This run uses the IHP SG13G2 PDK with a modified .lib file. The gates' delay, capacitance and power values were changed, so the results differ from those of the original IHP SG13G2. The other PDK files (.lef, .gds, wire RC) are unchanged.

==> config.mk <==
export PLATFORM = ihp-sg13g2
export DESIGN_NAME = alfa_desc
export DESIGN_NICKNAME = d
export VERILOG_FILES = /design/src/rtl/alfa_desc.sv
export SDC_FILE = /design/constraint.sdc
export NUM_CORES = 1
export LEC_CHECK = 0
export BUFFER_PORTS_ARGS = -buffer_cell sg13g2_buf_4
export CAP_MARGIN = 20
export CORE_AREA = 24 24 87 90
export DETAILED_ROUTE_END_ITERATION = 7
export DIE_AREA = 0 0 111 114
export LIB_FILES = /design/modified/sg13g2_stdcell_typ_1p20V_25C.lib
export PLACE_DENSITY = 0.32
export SETUP_SLACK_MARGIN = 0.2
export SLEW_MARGIN = 0
export SYNTH_ARGS = -nofsm -noshare
export SYNTH_HDL_FRONTEND = slang
export SYNTH_SLANG_ARGS = --single-unit
==> constraint.sdc <==
create_clock -name clk -period 1.2 [get_ports clk]
set_input_delay 0.18 -clock clk [delete_from_list [all_inputs] [get_ports clk]]
set_output_delay 0.18 -clock clk [all_outputs]
set_load 0.03 [all_outputs]
==> src/rtl/alfa_desc.sv <==
// alfa_desc -- word-class glyph decoder.
//
// Classifies a three-note word (notas1..notas3 plus the Tom flag) as idle,
// adjective, comparative, adverb or error, and drives the matching
// 7-segment glyph. The glyph is registered, giving one cycle of latency.
//
// Ports:
//   clk            in   sole clock, rising edge
//   reset          in   synchronous, active-high; loads the blank glyph
//   Tom            in   tone flag for the word (1 = raised tone)
//   notas1..3      in   3-bit note codes (000 none, 001 do .. 111 si)
//   saida1..saida7 out  segments a..g, registered
//
// Configuration macro:
//   ALFA_DESC_ACTIVE_LOW_EN  defined -> all segments inverted (common anode),
//                            including the reset/blank value.

module alfa_desc (
   input  logic       clk,
   input  logic       reset,
   input  logic       Tom,
   input  logic [2:0] notas1,
   input  logic [2:0] notas2,
   input  logic [2:0] notas3,
   output logic       saida1,
   output logic       saida2,
   output logic       saida3,
   output logic       saida4,
   output logic       saida5,
   output logic       saida6,
   output logic       saida7
);

   typedef enum logic [2:0] {
      CLS_IDLE,
      CLS_ADJ,
      CLS_COMP,
      CLS_ADV,
      CLS_ERR
   } word_cls_e;

   localparam logic [2:0] NOTE_NONE = 3'b000;
   localparam logic [2:0] NOTE_DO   = 3'b001;
   localparam logic [2:0] NOTE_RE   = 3'b010;
   localparam logic [2:0] NOTE_LA   = 3'b110;
   localparam logic [2:0] NOTE_SI   = 3'b111;

   // Glyphs in active-high form, bit 6 = segment a ... bit 0 = segment g.
   localparam logic [6:0] GLYPH_BLANK = 7'b0000000;
   localparam logic [6:0] GLYPH_A     = 7'b1110111;
   localparam logic [6:0] GLYPH_C     = 7'b1001110;
   localparam logic [6:0] GLYPH_D     = 7'b0111101;
   localparam logic [6:0] GLYPH_E     = 7'b1001111;

`ifdef ALFA_DESC_ACTIVE_LOW_EN
   localparam logic [6:0] POL_MASK = '1;
`else
   localparam logic [6:0] POL_MASK = '0;
`endif

   localparam logic [6:0] SEG_RESET = GLYPH_BLANK ^ POL_MASK;

   word_cls_e  word_cls;
   logic [6:0] seg_d;
   logic [6:0] seg_q;

   // Priority classification; first matching rule wins.
   always_comb begin
      word_cls = CLS_ERR;
      if (notas1 == NOTE_NONE && notas2 == NOTE_NONE && notas3 == NOTE_NONE)
         word_cls = CLS_IDLE;
      else if (notas1 == NOTE_NONE || notas2 == NOTE_NONE)
         word_cls = CLS_ERR;
      else if (!Tom && notas3 == NOTE_LA)
         word_cls = CLS_ADJ;
      else if (!Tom && notas3 == NOTE_SI)
         word_cls = CLS_ADV;
      else if (Tom && (notas3 == NOTE_DO || notas3 == NOTE_RE))
         word_cls = CLS_COMP;
      else
         word_cls = CLS_ERR;
   end

   always_comb begin
      seg_d = GLYPH_BLANK;
      unique case (word_cls)
         CLS_IDLE: seg_d = GLYPH_BLANK;
         CLS_ADJ:  seg_d = GLYPH_A;
         CLS_COMP: seg_d = GLYPH_C;
         CLS_ADV:  seg_d = GLYPH_D;
         CLS_ERR:  seg_d = GLYPH_E;
         default:  seg_d = GLYPH_E;
      endcase
      seg_d = seg_d ^ POL_MASK;
   end

   always_ff @(posedge clk) begin
      if (reset)
         seg_q <= SEG_RESET;
      else
         seg_q <= seg_d;
   end

   assign {saida1, saida2, saida3, saida4, saida5, saida6, saida7} = seg_q;

endmodule

==> ihp-sg13g2_excerpts/config.mk <==
# Some lines of ihp-sg13g2/config.mk
# The design's config.mk overrides what is set with ?=.
export DONT_USE_CELLS += \
sg13g2_lgcp_1 \
sg13g2_sighold \
sg13g2_slgcp_1 \
sg13g2_dfrbp_2
export IO_PLACER_V ?= Metal2
export IO_PLACER_H ?= Metal3
export CORE_MARGIN ?= 17.5
export PLACE_DENSITY ?= 0.65
export MIN_ROUTING_LAYER    ?= Metal2
export MAX_ROUTING_LAYER    ?= Metal5
==> ihp-sg13g2_excerpts/tech.lef <==
# Some lines of ihp-sg13g2/lef/sg13g2_tech.lef
LAYER Metal1
  TYPE ROUTING ;
  DIRECTION HORIZONTAL ;
  PITCH 0.42 ;
  WIDTH 0.16 ;
END Metal1
LAYER Metal2
  TYPE ROUTING ;
  DIRECTION VERTICAL ;
  PITCH 0.48 ;
  WIDTH 0.20 ;
END Metal2
LAYER Metal3
  TYPE ROUTING ;
  DIRECTION HORIZONTAL ;
  PITCH 0.42 ;
  WIDTH 0.20 ;
END Metal3
LAYER Metal4
  TYPE ROUTING ;
  DIRECTION VERTICAL ;
  PITCH 0.48 ;
  WIDTH 0.20 ;
END Metal4
LAYER Metal5
  TYPE ROUTING ;
  DIRECTION HORIZONTAL ;
  PITCH 0.42 ;
  WIDTH 0.20 ;
END Metal5
# Some lines of ihp-sg13g2/lef/sg13g2_stdcell.lef
SITE CoreSite
  CLASS CORE ;
  SIZE 0.48 BY 3.78 ;
END CoreSite
==> ihp-sg13g2_excerpts/setRC.tcl <==
# Some lines of ihp-sg13g2/setRC.tcl
# Resistance in kohm and capacitance in pF, per um of wire. Final timing uses extracted values instead.
set_layer_rc -layer Metal2 -resistance 2.53519E-03 -capacitance 1.69121E-04
set_layer_rc -layer Metal3 -resistance 1.54329E-03 -capacitance 1.82832E-04
set_layer_rc -layer Metal4 -resistance 6.31424E-04 -capacitance 1.66454E-04
set_layer_rc -layer Metal5 -resistance 6.84051E-04 -capacitance 8.57431E-05
set_wire_rc -signal -resistance 2.07259E-03 -capacitance 1.73072E-04
set_wire_rc -clock -resistance 2.48603E-03 -capacitance 1.44812E-04
==> ihp-sg13g2_excerpts/modified/cells.lib <==
/* modified .lib (not the original values) */
/* An excerpt, not the whole library; the values are the modified ones that the flow read. It holds,
   for a selection of cell families, the type with the most total area after synthesis of run 1.
   Some cells of the worst setup path after layout of run 1 are included. Some of that path's arcs
   have their delay table, with only the index points near the path's slews and loads. The other
   tables are samples, cut to their first index points. Everything else is left out. */
/* /design/modified/sg13g2_stdcell_typ_1p20V_25C.lib (modified) */
library (sg13g2_stdcell_typ_1p20V_25C) {
  delay_model : table_lookup;
  capacitive_load_unit (1,pf);
  leakage_power_unit : "1pW";
  time_unit : "1ns";
  voltage_unit : "1V";
  input_threshold_pct_fall : 50;
  input_threshold_pct_rise : 50;
  nom_voltage : 1.2;
  output_threshold_pct_fall : 50;
  output_threshold_pct_rise : 50;
  slew_lower_threshold_pct_fall : 20;
  slew_lower_threshold_pct_rise : 20;
  slew_upper_threshold_pct_fall : 80;
  slew_upper_threshold_pct_rise : 80;
  power_lut_template (POWER_7x7ds1) {
    variable_1 : input_transition_time;
    variable_2 : total_output_net_capacitance;
  }
  lu_table_template (TIMING_DELAY_7x7ds1) {
    variable_1 : input_net_transition;
    variable_2 : total_output_net_capacitance;
  }
  power_lut_template (passive_POWER_7x1ds1) {
    variable_1 : input_transition_time;
  }
  cell (sg13g2_a22oi_1) {
    area : 10.8486;
    cell_leakage_power : 180.525;
    pin (Y) {
      direction : "output";
      function : "!((A1*A2)+(B1*B2))";
      timing () {
        related_pin : "A1";
        timing_sense : negative_unate;
        timing_type : combinational;
        cell_rise (TIMING_DELAY_7x7ds1) {
          index_1 ("0.0186, 0.0966");
          index_2 ("0.001, 0.0234");
          values ( \
            "0.0470455, 0.161429", \
            "0.0713644, 0.190405" \
          );
        }
      }
    }
    pin (A1) {
      direction : "input";
      capacitance : 0.00291739;
    }
    pin (A2) {
      direction : "input";
      capacitance : 0.00290995;
    }
    pin (B1) {
      direction : "input";
      capacitance : 0.0028556;
    }
    pin (B2) {
      direction : "input";
      capacitance : 0.00283447;
    }
  }
  cell (sg13g2_and2_1) {
    area : 9.072;
    cell_leakage_power : 130.73;
    pin (X) {
      direction : "output";
      function : "(A*B)";
      timing () {
        related_pin : "A";
        timing_sense : positive_unate;
        timing_type : combinational;
        cell_rise (TIMING_DELAY_7x7ds1) {
          index_1 ("0.0186, 0.0966, 0.174");
          index_2 ("0.001, 0.0234");
          values ( \
            "0.0841978, 0.171554", \
            "0.125079, 0.213671", \
            "0.151906, 0.241548" \
          );
        }
      }
    }
    pin (A) {
      direction : "input";
      capacitance : 0.00353416;
    }
    pin (B) {
      direction : "input";
      capacitance : 0.00352521;
    }
  }
  cell (sg13g2_buf_1) {
    area : 7.2576;
    cell_leakage_power : 166.579;
    pin (X) {
      direction : "output";
      function : "A";
    }
    pin (A) {
      direction : "input";
      capacitance : 0.00235393;
    }
  }
  cell (sg13g2_buf_16) {
    area : 45.36;
    pin (X) {
      direction : "output";
      function : "A";
      timing () {
        related_pin : "A";
        timing_sense : positive_unate;
        timing_type : combinational;
        cell_fall (TIMING_DELAY_7x7ds1) {
          index_1 ("0.0186, 0.0966");
          index_2 ("0.001, 0.3744");
          values ( \
            "0.0517608, 0.106239", \
            "0.0821287, 0.137668" \
          );
        }
      }
    }
    pin (A) {
      direction : "input";
      capacitance : 0.0177319;
    }
  }
  cell (sg13g2_dfrbpq_1) {
    area : 48.9888;
    cell_leakage_power : 786.195;
    pin (Q) {
      direction : "output";
      function : "IQ";
      timing () {
        related_pin : "CLK";
        timing_sense : non_unate;
        timing_type : rising_edge;
        cell_rise (TIMING_DELAY_7x7ds1) {
          index_1 ("0.0186, 0.0966, 0.174");
          index_2 ("0.001, 0.0234");
          values ( \
            "0.24072, 0.341196", \
            "0.29858, 0.399941", \
            "0.33811, 0.439285" \
          );
        }
      }
    }
    pin (CLK) {
      direction : "input";
      capacitance : 0.00387755;
      internal_power () {
        rise_power (passive_POWER_7x1ds1) {
          index_1 ("0.0186, 0.0966, 0.174");
          values ( \
            "0.0157969, 0.0152445, 0.0152823" \
          );
        }
      }
    }
    pin (D) {
      direction : "input";
      capacitance : 0.00198747;
    }
    pin (RESET_B) {
      direction : "input";
      capacitance : 0.00712132;
    }
    ff (IQ,IQN) {
      clear : "RESET_B'";
      clocked_on : "CLK";
      next_state : "D";
    }
  }
  cell (sg13g2_inv_1) {
    area : 5.4432;
    cell_leakage_power : 98.915;
    pin (Y) {
      direction : "output";
      function : "!(A)";
      timing () {
        related_pin : "A";
        timing_sense : negative_unate;
        timing_type : combinational;
        cell_rise (TIMING_DELAY_7x7ds1) {
          index_1 ("0.0186, 0.0966");
          index_2 ("0.001, 0.0234, 0.039");
          values ( \
            "0.0180969, 0.0747093, 0.112761", \
            "0.0350534, 0.112094, 0.151661" \
          );
        }
      }
      internal_power () {
        related_pin : "A";
        rise_power (POWER_7x7ds1) {
          index_1 ("0.0186, 0.0966");
          index_2 ("0.001, 0.0234, 0.039");
          values ( \
            "0.00173094, 0.00222588, 0.00221908", \
            "0.00173043, 0.00195037, 0.00203776" \
          );
        }
      }
    }
    pin (A) {
      direction : "input";
      capacitance : 0.00318287;
    }
  }
  cell (sg13g2_nand2_2) {
    area : 10.8864;
    cell_leakage_power : 183.078;
    pin (Y) {
      direction : "output";
      function : "!(A*B)";
    }
    pin (A) {
      direction : "input";
      capacitance : 0.00732502;
    }
    pin (B) {
      direction : "input";
      capacitance : 0.0074842;
    }
  }
  cell (sg13g2_nand2b_1) {
    area : 9.072;
    pin (Y) {
      direction : "output";
      function : "!(!A_N*B)";
      timing () {
        related_pin : "A_N";
        timing_sense : positive_unate;
        timing_type : combinational;
        cell_fall (TIMING_DELAY_7x7ds1) {
          index_1 ("0.0186, 0.0966");
          index_2 ("0.001, 0.0234");
          values ( \
            "0.0877104, 0.22216", \
            "0.132801, 0.268082" \
          );
        }
      }
    }
    pin (A_N) {
      direction : "input";
      capacitance : 0.00293726;
    }
    pin (B) {
      direction : "input";
      capacitance : 0.00396323;
    }
  }
  cell (sg13g2_nor4_2) {
    area : 21.7728;
    cell_leakage_power : 205.521;
    pin (Y) {
      direction : "output";
      function : "!(A+B+C+D)";
      timing () {
        related_pin : "C";
        timing_sense : negative_unate;
        timing_type : combinational;
        cell_rise (TIMING_DELAY_7x7ds1) {
          index_1 ("0.0186, 0.0966");
          index_2 ("0.001, 0.0468");
          values ( \
            "0.138149, 0.553424", \
            "0.173899, 0.59287" \
          );
        }
      }
      internal_power () {
        related_pin : "D";
        rise_power (POWER_7x7ds1) {
          index_1 ("0.0186, 0.0966");
          index_2 ("0.001, 0.0468, 0.078");
          values ( \
            "0.00777903, 0.00845773, 0.00844122", \
            "0.00744141, 0.00795155, 0.00803557" \
          );
        }
      }
    }
    pin (A) {
      direction : "input";
      capacitance : 0.00742896;
    }
    pin (B) {
      direction : "input";
      capacitance : 0.00737514;
    }
    pin (C) {
      direction : "input";
      capacitance : 0.00731696;
    }
    pin (D) {
      direction : "input";
      capacitance : 0.00713882;
    }
  }
  cell (sg13g2_o21ai_1) {
    area : 9.072;
    cell_leakage_power : 116.509;
    pin (Y) {
      direction : "output";
      function : "!((A1+A2)*B1)";
      timing () {
        related_pin : "A1";
        timing_sense : negative_unate;
        timing_type : combinational;
        cell_fall (TIMING_DELAY_7x7ds1) {
          index_1 ("0.0186, 0.0966");
          index_2 ("0.001, 0.0234");
          values ( \
            "0.0662701, 0.202179", \
            "0.104693, 0.252474" \
          );
        }
      }
    }
    pin (A1) {
      direction : "input";
      capacitance : 0.00485503;
    }
    pin (A2) {
      direction : "input";
      capacitance : 0.00481046;
    }
    pin (B1) {
      direction : "input";
      capacitance : 0.00462187;
    }
  }
  cell (sg13g2_or2_1) {
    area : 9.072;
    cell_leakage_power : 117.193;
    pin (X) {
      direction : "output";
      function : "(A+B)";
      timing () {
        related_pin : "A";
        timing_sense : positive_unate;
        timing_type : combinational;
        cell_rise (TIMING_DELAY_7x7ds1) {
          index_1 ("0.174, 0.3294");
          index_2 ("0.001, 0.0234, 0.039");
          values ( \
            "0.146871, 0.23108, 0.285386", \
            "0.190235, 0.276814, 0.330991" \
          );
        }
      }
    }
    pin (A) {
      direction : "input";
      capacitance : 0.00303656;
    }
    pin (B) {
      direction : "input";
      capacitance : 0.00282546;
    }
  }
  cell (sg13g2_tiehi) {
    area : 7.2576;
    cell_leakage_power : 53.4208;
    pin (L_HI) {
      direction : "output";
      function : "1";
    }
  }
  cell (sg13g2_xnor2_1) {
    area : 14.5152;
    cell_leakage_power : 204.505;
    pin (Y) {
      direction : "output";
      function : "!(A^B)";
      timing () {
        related_pin : "A";
        timing_sense : non_unate;
        timing_type : combinational;
        cell_rise (TIMING_DELAY_7x7ds1) {
          index_1 ("0.0186, 0.0966, 0.174");
          index_2 ("0.001, 0.0234");
          values ( \
            "0.0630995, 0.216241", \
            "0.0950478, 0.253556", \
            "0.114895, 0.285786" \
          );
        }
      }
    }
    pin (A) {
      direction : "input";
      capacitance : 0.00612775;
    }
    pin (B) {
      direction : "input";
      capacitance : 0.00554626;
    }
  }
}
The following results are with the modified .lib, not the original.
# The excerpt's cells in the synthesized netlist of run 1
[synth_cells_by_type]
columns = ["cell_type", "n", "total_area_um2"]
rows = [
  ["dfrbpq_1", 5, 244.9],
  ["nor4_2", 2, 43.5],
  ["inv_1", 3, 16.3],
  ["buf_1", 2, 14.5],
  ["xnor2_1", 1, 14.5],
  ["nand2_2", 1, 10.9],
  ["a22oi_1", 1, 10.8],
  ["and2_1", 1, 9.1],
  ["nand2b_1", 1, 9.1],
  ["o21ai_1", 1, 9.1],
  ["or2_1", 1, 9.1],
  ["tiehi", 1, 7.3],
  ["other types (6)", 8, 81.6],
  ["all cells", 28, 480.8],
]

# Slew, load and delay along the final worst setup path of run 1
# With extracted wires. A load is pins plus wire; the timer also models wire resistance, so a delay can differ from the table's value at that load.
[layout_path_start]
path_type = "in2reg"
port_arrival_ns = 0.1800
[layout_arcs]
columns = ["cell_type", "pins", "edge_in_out", "wire_delay_in_ns", "in_slew_ns", "output_load_pF", "cell_delay_ns", "out_arrival_ns"]
rows = [
  ["buf_16", "A to X", "fall to fall", 0.0004, 0.0008, 0.0123, 0.0465, 0.2269],
  ["nand2b_1", "A_N to Y", "fall to fall", 0.0001, 0.0145, 0.0080, 0.1276, 0.3546],
  ["nor4_2", "C to Y", "fall to rise", 0.0001, 0.0822, 0.0084, 0.2345, 0.5892],
  ["or2_1", "A to X", "rise to rise", 0.0001, 0.2006, 0.0053, 0.1704, 0.7597],
  ["o21ai_1", "A1 to Y", "rise to fall", 0.0000, 0.0462, 0.0026, 0.0897, 0.8494],
]
[layout_capture]
t_arrival_ns = 0.8494
t_required_ns = 1.1300
setup_slack_ns = 0.2806

The following results are with the modified .lib, not the original.
==> metrics.md, run 1 <==
| Metric | Value |
|---|---|
| Max FFs per register | 5 |
| CP arrival | around 0.85 ns |
| First-pass GRT wire length | 1.86 mm |
| Slew Limit Fails | 0 |
| GRT Total Usage | 1.51% |
| Leading area contributor after synthesis | dfrbpq_1 |
| Row Count | 16 |
| WL final | 1.31 mm |
| Die H | 114 µm |
| Gr ovfl total | 0 |
| Initial Utilization | 12.6% |
| Combinational share of power | between 10% and 20% |
| Layout cell share with drive strength beyond 1 | 53.3% |
| H-tree depth | 1 |
| Nature of the critical path endpoint | register |
| Post-DP Area | between 700 and 800 µm² |
| Gpl congestion | about 0.54 |
| Final Cycle Share | 76.6% |
| Area grow syn2layout | 98.9% |
| Worst-case clock buffer depth | 2 |
| Clock share of power | between 20% and 30% |
| Commonest cells after routing, fill and taps aside | buf_4, buf_2, buf_8 |
| Largest Register | seg_q |
| Crit-path max FO | 3 |
| Avg Inst Size Synth | 17.2 µm² |
| Vias per cell | 4.12 |
| RSZ-0062 raised after global routing | yes |
| Synthesized flop and latch total | 5 |
| Pre-CTS setup slack | between 0.08 and 0.09 ns |
| Status | complete, no violations |
| Leading cell type in the layout, fill and taps excluded | buf_4 |
| Cell Pwr Density | approximately 600 nW/µm² |
| Slew HR | about 92% |
| Buffers added on ports | 18 |
| Cell Area, Synth | around 480 µm² |
| Sequential area share after synthesis | 50.9% |
| Hold Path Class | primary input to register |
| Reg power frac | between 50% and 60% |
| Max_cap viols | 0 |
| Leakage dissipation | 179 nW |
| Vias in the first global route | around 290 |
| Nets | 73 |
| Crit path required time | 1.13 ns |
| DIE AREA | 12,700 µm² |
| Clock slew at reported path FFs | 0.03 ns |
| Largest net degree at the start of global routing | 5 |
| Startpoint Class | primary input |
| Share of the synthesized area in the top cell type | between 50 and 60% |
| Sw power | 0.0905 mW |
| Largest regs | seg_q: 5 flops |
| Die X-Extent | 111 µm |
| Post-route DRC | 0 |
| CTS sink count | 5 |
| Total number of vias | 247 |
| Routed len/inst | 21.8 µm |
| Sw frac | 15.8% |
| Synth unique cells | 18 |
| DRT Pass-1 Iters | 2 |
| Final Util | around a quarter |
| Diodes inserted | 0 |
| Final Hold Vio Count | 0 |
| Design Power | 0.574 mW |
| Count of final setup violators | 0 |
| Initial antenna violation count | 0 |
| Core area | 3800 µm² |
| CTS tree | done |
| Setup ws final | 0.281 ns |
| N_taps | 0 |
| P_int | roughly 0.48 mW |
| Clk root buf | buf_2 |
| Actual slew at the worst max-slew pin | 0.201 ns |
| Top post-synthesis cells by area | dfrbpq_1, nor4_2, nor3_2 |
| Initial DRC count | 14 |
| Setup TNS Final | 0 ns |
| Fmax | 1090 MHz |
| Max-fanout violation count | 0 |
| Antenna Nets Post-Route | 0 |
| Setup CP Type | primary input to register |
| Max VDD drop | 0.444 mV |
| Post-route cell area | 956 µm² |
| I/O pin cnt | 19 |
| Num CTS Buffers | 3 |
| Mapped Cells | 28 |
| Min cycle time layout | 0.919 ns |
| Syn. warnings | 1 |
==> what timing repair did <==
item	CTS	global route
endpoints found under the setup margin	0	2
hold buffers	0	0
setup buffers	0	4
resized for setup	0	12
==> layer usage <==
metal	global-route usage, %	vias to the layer above	wire (µm)
Metal1	-	153	-
Metal2	2.70	94	508
Metal3	3.24	0	797
Metal4	0	0	0
Metal5	0	-	0
==> critical path: stages <==
cell and delay [ns]:
buf_16 0.05, nand2b_1 0.13, nor4_2 0.23, or2_1 0.17
o21ai_1 0.09
==> per-stage QoR <==
stage | hold slack, ns | instances
floorplan | 0.294 | 32
global placement | 0.376 | 52
detailed placement | 0.371 | 52
CTS | 0.240 | 56
global route | 0.239 | 60
finish | 0.236 | 60
==> path summary, 6_finish.rpt <==
| kind | startpoint | depth (start not counted) | slack, ns | end |
|---|---|---|---|---|
| setup / recovery | notas3[2] | 5 | 0.28 | seg_q[1] |
| hold / removal | notas3[0] | 3 | 0.24 | seg_q[3] |
==> synth_stat cells, drive strengths merged <==
library cell,instances
tiehi,1
inv,3
nand2,2
nor3,3
xnor2,1
nor4,2
nor2,2
or2,1
buf,2
nand2b,1
dfrbpq,5
a21oi,1
nand3,1
and2,1
a22oi,1
o21ai,1
==> power by group through the flow <==
stage | Clock, mW | Combinational, mW | Sequential, mW
2_1_floorplan | 0 | 0.0258 | 0.347
3_3_place_gp | 0 | 0.0833 | 0.338
3_5_place_dp | 0 | 0.0832 | 0.338
4_1_cts | 0.139 | 0.0834 | 0.335
5_1_grt | 0.148 | 0.109 | 0.336
6_report | 0.137 | 0.103 | 0.335
==> logic make-up after synthesis <==
logic type                count (synthesis)  synth area share [%]
xor gates and xnor gates                  1                  3.02
other                                     1                  1.51
buffers and inverters                     5                  6.42
and+or+nand+nor                          13                  32.1
DFF                                       5                  50.9
AOI/OAI and AO/OA                         3                  6.03
==> layout make-up <==
| cell class | instances | area (µm²) |
|---|---|---|
| multi-input combinational | 17 | 205 |
| clock buffer | 4 | 41.7 |
| timing repair buffer | 26 | 412 |
| tie | 5 | 36.3 |
| inverter | 3 | 16.3 |
| fill | 275 | 2850 |
| sequential | 5 | 245 |
(Power assumes the default switching activity.)
==> inputs of run 2 (changes only) <==
--- a/config.mk
+++ b/config.mk
@@ -11,7 +11,7 @@
 export DETAILED_ROUTE_END_ITERATION = 7
 export DIE_AREA = 0 0 111 114
 export LIB_FILES = /design/modified/sg13g2_stdcell_typ_1p20V_25C.lib
-export PLACE_DENSITY = 0.32
+export PLACE_DENSITY = 0.33
 export SETUP_SLACK_MARGIN = 0.2
 export SLEW_MARGIN = 0
 export SYNTH_ARGS = -nofsm -noshare
==> constraint.sdc (replaced) <==
create_clock -name clk -period 0.8 [get_ports clk]
set_input_delay 0.12 -clock clk [delete_from_list [all_inputs] [get_ports clk]]
set_output_delay 0.12 -clock clk [all_outputs]
set_load 0.03 [all_outputs]
The following results are with the modified .lib, not the original.
==> run 2 against run 1 <==
The run now ends with setup timing unresolved; core utilization grew 2.2 points; power up 54%; via count grew 6.1%; non-clock buffer count is 3 higher; sequential share of layout area fell by 1.7 points; final cell count grew 5.0%; first-iteration DRC count down 100%; clock power up 48%; combinational power rose by 67%; critical endpoint unchanged; largest cell class unchanged.
==> metrics.md, run 2 (same netlist as run 1, synthesis figures left out) <==
| Metric | Value |
|---|---|
| Max-fanout violation count | 0 (unchanged) |
| Nets | 76 (+4.1%) |
| Initial DRC count | 0 (-14) |
| Largest net degree at the start of global routing | 5 (unchanged) |
| Crit path required time | 0.71 ns (-0.42 ns) |
| Top Usage Layer GRT | Metal2 |
| Worst-case clock buffer depth | 2 (unchanged) |
| Slowest stage delay, CP | 0.17 ns (-0.06 ns) |
| Diodes inserted | 0 (unchanged) |
| Count of final setup violators | 4 (+4) |
| Clock slew at reported path FFs | 0.03 ns (about the same) |
| Actual slew at the worst max-slew pin | 0.196 ns (-0.00502 ns) |
| Final Hold Vio Count | 0 (unchanged) |
| Min cycle time layout | 0.861 ns |
| Hold Path Class | primary input to register |
| DRT Pass-1 Iters | 1 (-1) |
| Metal3 usage | 3.15% (-0.085 points) |
| Core area | 3800 µm² (unchanged) |
| Layout cell share with drive strength beyond 1 | 54.0% (+0.63 points) |
| Reg power frac | 57.5% (-0.9 points) |
| Multi-input gate area | 203 µm² (-0.88%) |
| Total number of vias | 262 (+6.1%) |
| I/O pin cnt | 19 (unchanged) |
| WL final | 1.31 mm (+0.31%) |
| Cell Pwr Density | 848 nW/µm² (+41%) |
| Layout Cells excl Fill | 63 (+5.0%) |
| Max_cap viols | 0 (unchanged) |
| Leakage dissipation | 176 nW (-1.6%) |
| Global routing Metal2 resource utilization | 3.20% (+0.50 points) |
| Row Count | 16 (unchanged) |
| Num CTS Buffers | 3 (unchanged) |
| Post-DP Area | 829 µm² (+5.5%) |
| GRT Total Usage | 1.59% (+0.082 points) |
| Metal4 GRT Util | 0% (unchanged) |
| Status | finished with violations |
| Final Util | 27.4% (+2.2 points) |
| Vias in the first global route | 307 (+6.6%) |
| RSZ-0062 raised after global routing | yes |
| Post-route cell area | 1040 µm² (+8.9%) |
| Area grow syn2layout | 117% |
| Crit-path max FO | 2 (-1) |
| H-tree depth | 1 (unchanged) |
| CP cell instances | buf_16 -> nor3_2 -> buf_2 -> nor4_2 -> or2_1 -> o21ai_1 |
| Setup TNS Final | -0.130 ns (-0.130 ns) |
| Routed len/inst | 20.8 µm (-4.5%) |
| Slowest cell on crit path | nor3_2 |
| Gpl congestion | 0.539 (-1.1%) |
| Clk root buf | buf_2 |
| Largest regs | seg_q: 5 flops |
| Startpoint Class | primary input |
| P_int | 0.747 mW (+54%) |
| Sw frac | 15.4% (-0.36 points) |
| Fmax | 1160 MHz |
| Placed Cells | 57 (+9.6%) |
| Vias per cell | 4.16 (+1.0%) |
| Final Cycle Share | 108% |
| Filler cells | 273 (-0.73%) |
| DIE AREA | 12,700 µm² (unchanged) |
| Max FFs per register | 5 (unchanged) |
| Die H | 114 µm (unchanged) |
| Die X-Extent | 111 µm (unchanged) |
| Failing checks | setup timing |
| Setup CP Type | primary input to register |
| Buffers added on ports | 18 (unchanged) |
| Gr ovfl total | 0 (unchanged) |
| Leading cell type in the layout, fill and taps excluded | buf_4 |
| Largest Register | seg_q |
| CTS tree | done |
| CTS sink count | 5 (unchanged) |
| CP arrival | 0.77 ns (-0.08 ns) |
| Hpwl dp | 1.13 mm |
| Max VDD drop | 1.07 mV (+140%) |
| Antenna Nets Post-Route | 0 (unchanged) |
| Combinational share of power | 19.5% (+1.6 points) |
| First-pass GRT wire length | 1.96 mm (+5.0%) |
| N_taps | 0 (unchanged) |
| Slew Limit Fails | 0 (unchanged) |
| Setup ws final | -0.0615 ns (-0.342 ns) |
| Post-route DRC | 0 (unchanged) |
| Slew HR | 92.2% (+0.20 points) |
| Initial antenna violation count | 0 (unchanged) |
| Sw power | 0.136 mW (+50%) |
| Clock share of power | 23.0% (-0.8 points) |
| Hold depth | 4 (+1) |
| Initial Utilization | 12.6% (unchanged) |
| Register area | 249 µm² (+1.5%) |
| Hold Buf Count CTS | 0 (unchanged) |
| Commonest cells after routing, fill and taps aside | buf_4, buf_2, buf_1 |
| Nature of the critical path endpoint | register |
-- run 2: stage by stage --
step                      setup WS (ns)  power, mW  hold slack [ns]
after floorplan                  -0.196      0.562            0.234
after global placement           -0.215      0.641            0.366
after detailed placement         -0.211      0.640            0.366
after CTS                       -0.0700      0.877            0.233
after global routing             -0.183      0.917            0.236
final                           -0.0615      0.883            0.233
-- run 2: worst max-delay path, delay by kind of cell --
| family | cells | cell delay (ns) |
|---|---|---|
| AOI/OAI and AO/OA | 1 | 0.11 |
| buffers and inverters | 2 | 0.16 |
| and+or+nand+nor | 3 | 0.39 |
-- run 2: worst paths after layout --
check             slack, ns       end       from
setup / recovery      -0.06  seg_q[1]  notas2[1]
hold / removal         0.23  seg_q[3]  notas3[0]
-- run 2: power by group through the flow --
stage	clock (mW)	combinational (mW)	sequential, mW
final	0.203	0.172	0.508
after global routing	0.226	0.182	0.509
after CTS	0.209	0.160	0.508
after detailed placement	0	0.130	0.510
after global placement	0	0.131	0.510
after floorplan	0	0.0387	0.524
-- run 2: layer usage --
| layer | wire [µm] | up-vias |
|---|---|---|
| Metal5 | 0 | - |
| Metal4 | 0 | 0 |
| Metal3 | 793 | 0 |
| Metal2 | 516 | 103 |
| Metal1 | - | 159 |
-- run 2: repair_timing --
item,CTS,global route
gates resized for setup,11,4
setup buffers,1,1
pin swaps,4,3
setup endpoints to repair,12,12
-- run 2: final cells by class --
| class | count | area share [%] |
|---|---|---|
| multi-input combinational | 17 | 19.5 |
| timing repair buffer | 29 | 47.6 |
| inverter | 3 | 1.57 |
| tie | 5 | 3.48 |
| clock buffer | 4 | 4.01 |
| sequential | 5 | 23.9 |
==> inputs of run 3 (changes only) <==
--- a/config.mk
+++ b/config.mk
@@ -8,11 +8,13 @@
 export BUFFER_PORTS_ARGS = -buffer_cell sg13g2_buf_4
 export CAP_MARGIN = 20
 export CORE_AREA = 24 24 87 90
+export CTS_CLUSTER_SIZE = 6
 export DETAILED_ROUTE_END_ITERATION = 7
 export DIE_AREA = 0 0 111 114
 export LIB_FILES = /design/modified/sg13g2_stdcell_typ_1p20V_25C.lib
 export PLACE_DENSITY = 0.33
 export SETUP_SLACK_MARGIN = 0.2
+export SKIP_CTS_REPAIR_TIMING = 1
 export SLEW_MARGIN = 0
 export SYNTH_ARGS = -nofsm -noshare
 export SYNTH_HDL_FRONTEND = slang
The following results are with the modified .lib, not the original.
==> run 3 against run 2 <==
The run still ends with setup timing unresolved; final cell count grew 3.2%; via count grew 2.7%; clock-buffer cell count is the same; critical path depth grew 3; highest routed layer is now Metal4.
==> metrics.md, run 3 (same netlist as run 1, synthesis figures left out) <==
| Metric | Value |
|---|---|
| Status | finished with violations |
| Failing checks | setup timing |
| RSZ-0062 raised after global routing | yes |
| I/O pin cnt | 19 (unchanged) |
| N_taps | 0 (unchanged) |
| Commonest cells after routing, fill and taps aside | buf_4, buf_1, buf_2 |
| Gpl congestion | 0.539 (unchanged) |
| Die H | 114 µm (unchanged) |
| Final Util | 27.4% (unchanged) |
| Crit-path max FO | 4 (+2) |
| Initial DRC count | 2 (+2) |
| Slew Limit Fails | 0 (unchanged) |
| H-tree depth | 1 (unchanged) |
| Metal2 WL | 525 µm (+1.7%) |
| Clk root buf | buf_2 |
| Count of final setup violators | 5 (+1) |
| Area grow syn2layout | 117% (unchanged) |
| Max VDD drop | 1.81 mV (+70%) |
| Fmax | 1140 MHz (-1.9%) |
| Final Hold Vio Count | 0 (unchanged) |
| Vias per cell | 4.14 (-0.49%) |
| DIE AREA | 12,700 µm² (unchanged) |
| Hpwl dp | 1.13 mm (unchanged) |
| Initial Utilization | 12.6% (unchanged) |
| DRT Pass-1 Iters | 4 (+3) |
| Antenna Nets Post-Route | 0 (unchanged) |
| Metal4 wire len | 6 µm (+6 µm) |
| Crit path required time | 0.74 ns (+0.03 ns) |
| Setup ws final | -0.0779 ns (-0.0164 ns) |
| First-pass GRT wire length | 1.87 mm (-4.4%) |
| Nature of the critical path endpoint | register |
| Core area | 3800 µm² (unchanged) |
| Max FFs per register | 5 (unchanged) |
| Initial antenna violation count | 0 (unchanged) |
| Largest regs | seg_q: 5 flops |
| Diodes inserted | 0 (unchanged) |
| Leading cell type in the layout, fill and taps excluded | buf_4 |
| Metal3 wire length | 810 µm (+2.1%) |
| Setup TNS Final | -0.271 ns (-0.142 ns) |
| Hold Path Sink | seg_q[3] |
| Routed len/inst | 20.6 µm (-0.63%) |
| CTS tree | done |
| CP arrival | 0.82 ns (+0.05 ns) |
| Layout cell share with drive strength beyond 1 | 50.8% (-3.2 points) |
| Final Cycle Share | 110% (+2.1 points) |
| Hold Startpoint | notas3[0] |
| Hold depth | 4 (unchanged) |
| Leakage dissipation | 176 nW (-0.19%) |
| Cell Pwr Density | 847 nW/µm² (about the same) |
| Design Power | 0.883 mW (about the same) |
| Row Count | 16 (unchanged) |
| Gr ovfl total | 0 (unchanged) |
| Pre-CTS setup slack | -0.211 ns (unchanged) |
| Largest net degree at the start of global routing | 5 (unchanged) |
| Startpoint Class | primary input |
| Min cycle time layout | 0.878 ns (+0.0164 ns) |
| Post-route DRC | 0 (unchanged) |
| Max_cap viols | 0 (unchanged) |
| Actual slew at the worst max-slew pin | 0.197 ns (+0.00166 ns) |
| Setup CP Type | primary input to register |
| Hold Path Class | primary input to register |
| WL final | 1.34 mm (+2.5%) |
| CTS sink count | 5 (unchanged) |
| Total number of vias | 269 (+2.7%) |
| Clock slew at reported path FFs | 0.03 ns (about the same) |
| Worst-case clock buffer depth | 2 (unchanged) |
| Die X-Extent | 111 µm (unchanged) |
| GRT Total Usage | 1.53% (-0.066 points) |
| Nets | 78 (+2.6%) |
| Largest Register | seg_q |
| Slew HR | 92.1% (about the same) |
| Buffers added on ports | 18 (unchanged) |
| Worst Hold Slack | 0.235 ns (+0.00130 ns) |
| Max-fanout violation count | 0 (unchanged) |
| Vias in the first global route | 301 (-2.0%) |
| Num CTS Buffers | 3 (unchanged) |
-- run 3: changes by cell type in the layout (fill, tap and decap cells not counted) --
cell	before	now
buf_4	10	11
buf_1	7	9
a21oi_2	1	0
a21oi_1	0	1
buf_8	6	5
-- run 3: area by class of cell --
class,count,area [µm²]
repair buffers,31,501
fillers,275,2760
clock buffers,4,41.7
inverters,3,16.3
multi-input cells,17,198
tie cells,5,36.3
flip-flops and latches,5,249
-- run 3: worst max-delay path by stage --
stage                   start  endpoint  slack (ns)  cells past startpoint
global route        notas2[2]  seg_q[1]       -0.17                      6
CTS                 notas2[2]  seg_q[1]       -0.08                      7
global placement    notas3[0]  seg_q[1]       -0.21                      6
detailed placement  notas2[2]  seg_q[1]       -0.21                      7
floorplan           notas2[2]  seg_q[1]       -0.20                      4
finish              notas1[1]  seg_q[3]       -0.08                      9
-- run 3: report_power, final --
group,total [mW],internal (mW),switching [mW]
sequential,0.508,0.502,0.00569
clock,0.204,0.132,0.0720
combinational,0.171,0.111,0.0596
total,0.883,0.745,0.137
-- run 3: metal layers --
| layer | vias to the layer above | global-route usage (%) | part of all wire, % |
|---|---|---|---|
| Metal4 | 0 | 0 | 0.45 |
| Metal2 | 104 | 2.93 | 39 |
| Metal1 | 163 | - | - |
| Metal5 | - | 0 | 0 |
| Metal3 | 2 | 3.13 | 60 |
-- run 3: critical path, stage by stage --
cell and delay [ns]:
buf_16 0.05, nor3_2 0.13, buf_2 0.11, nand3_1 0.11, buf_1 0.09, nand2_2 0.07, buf_1 0.07, buf_1 0.05
a21oi_1 0.02
-- run 3: stage by stage --
step	std cells	instance area (µm²)
finish	65	1040
global route	65	1040
CTS	61	871
detailed placement	57	829
global placement	57	829
floorplan	32	513
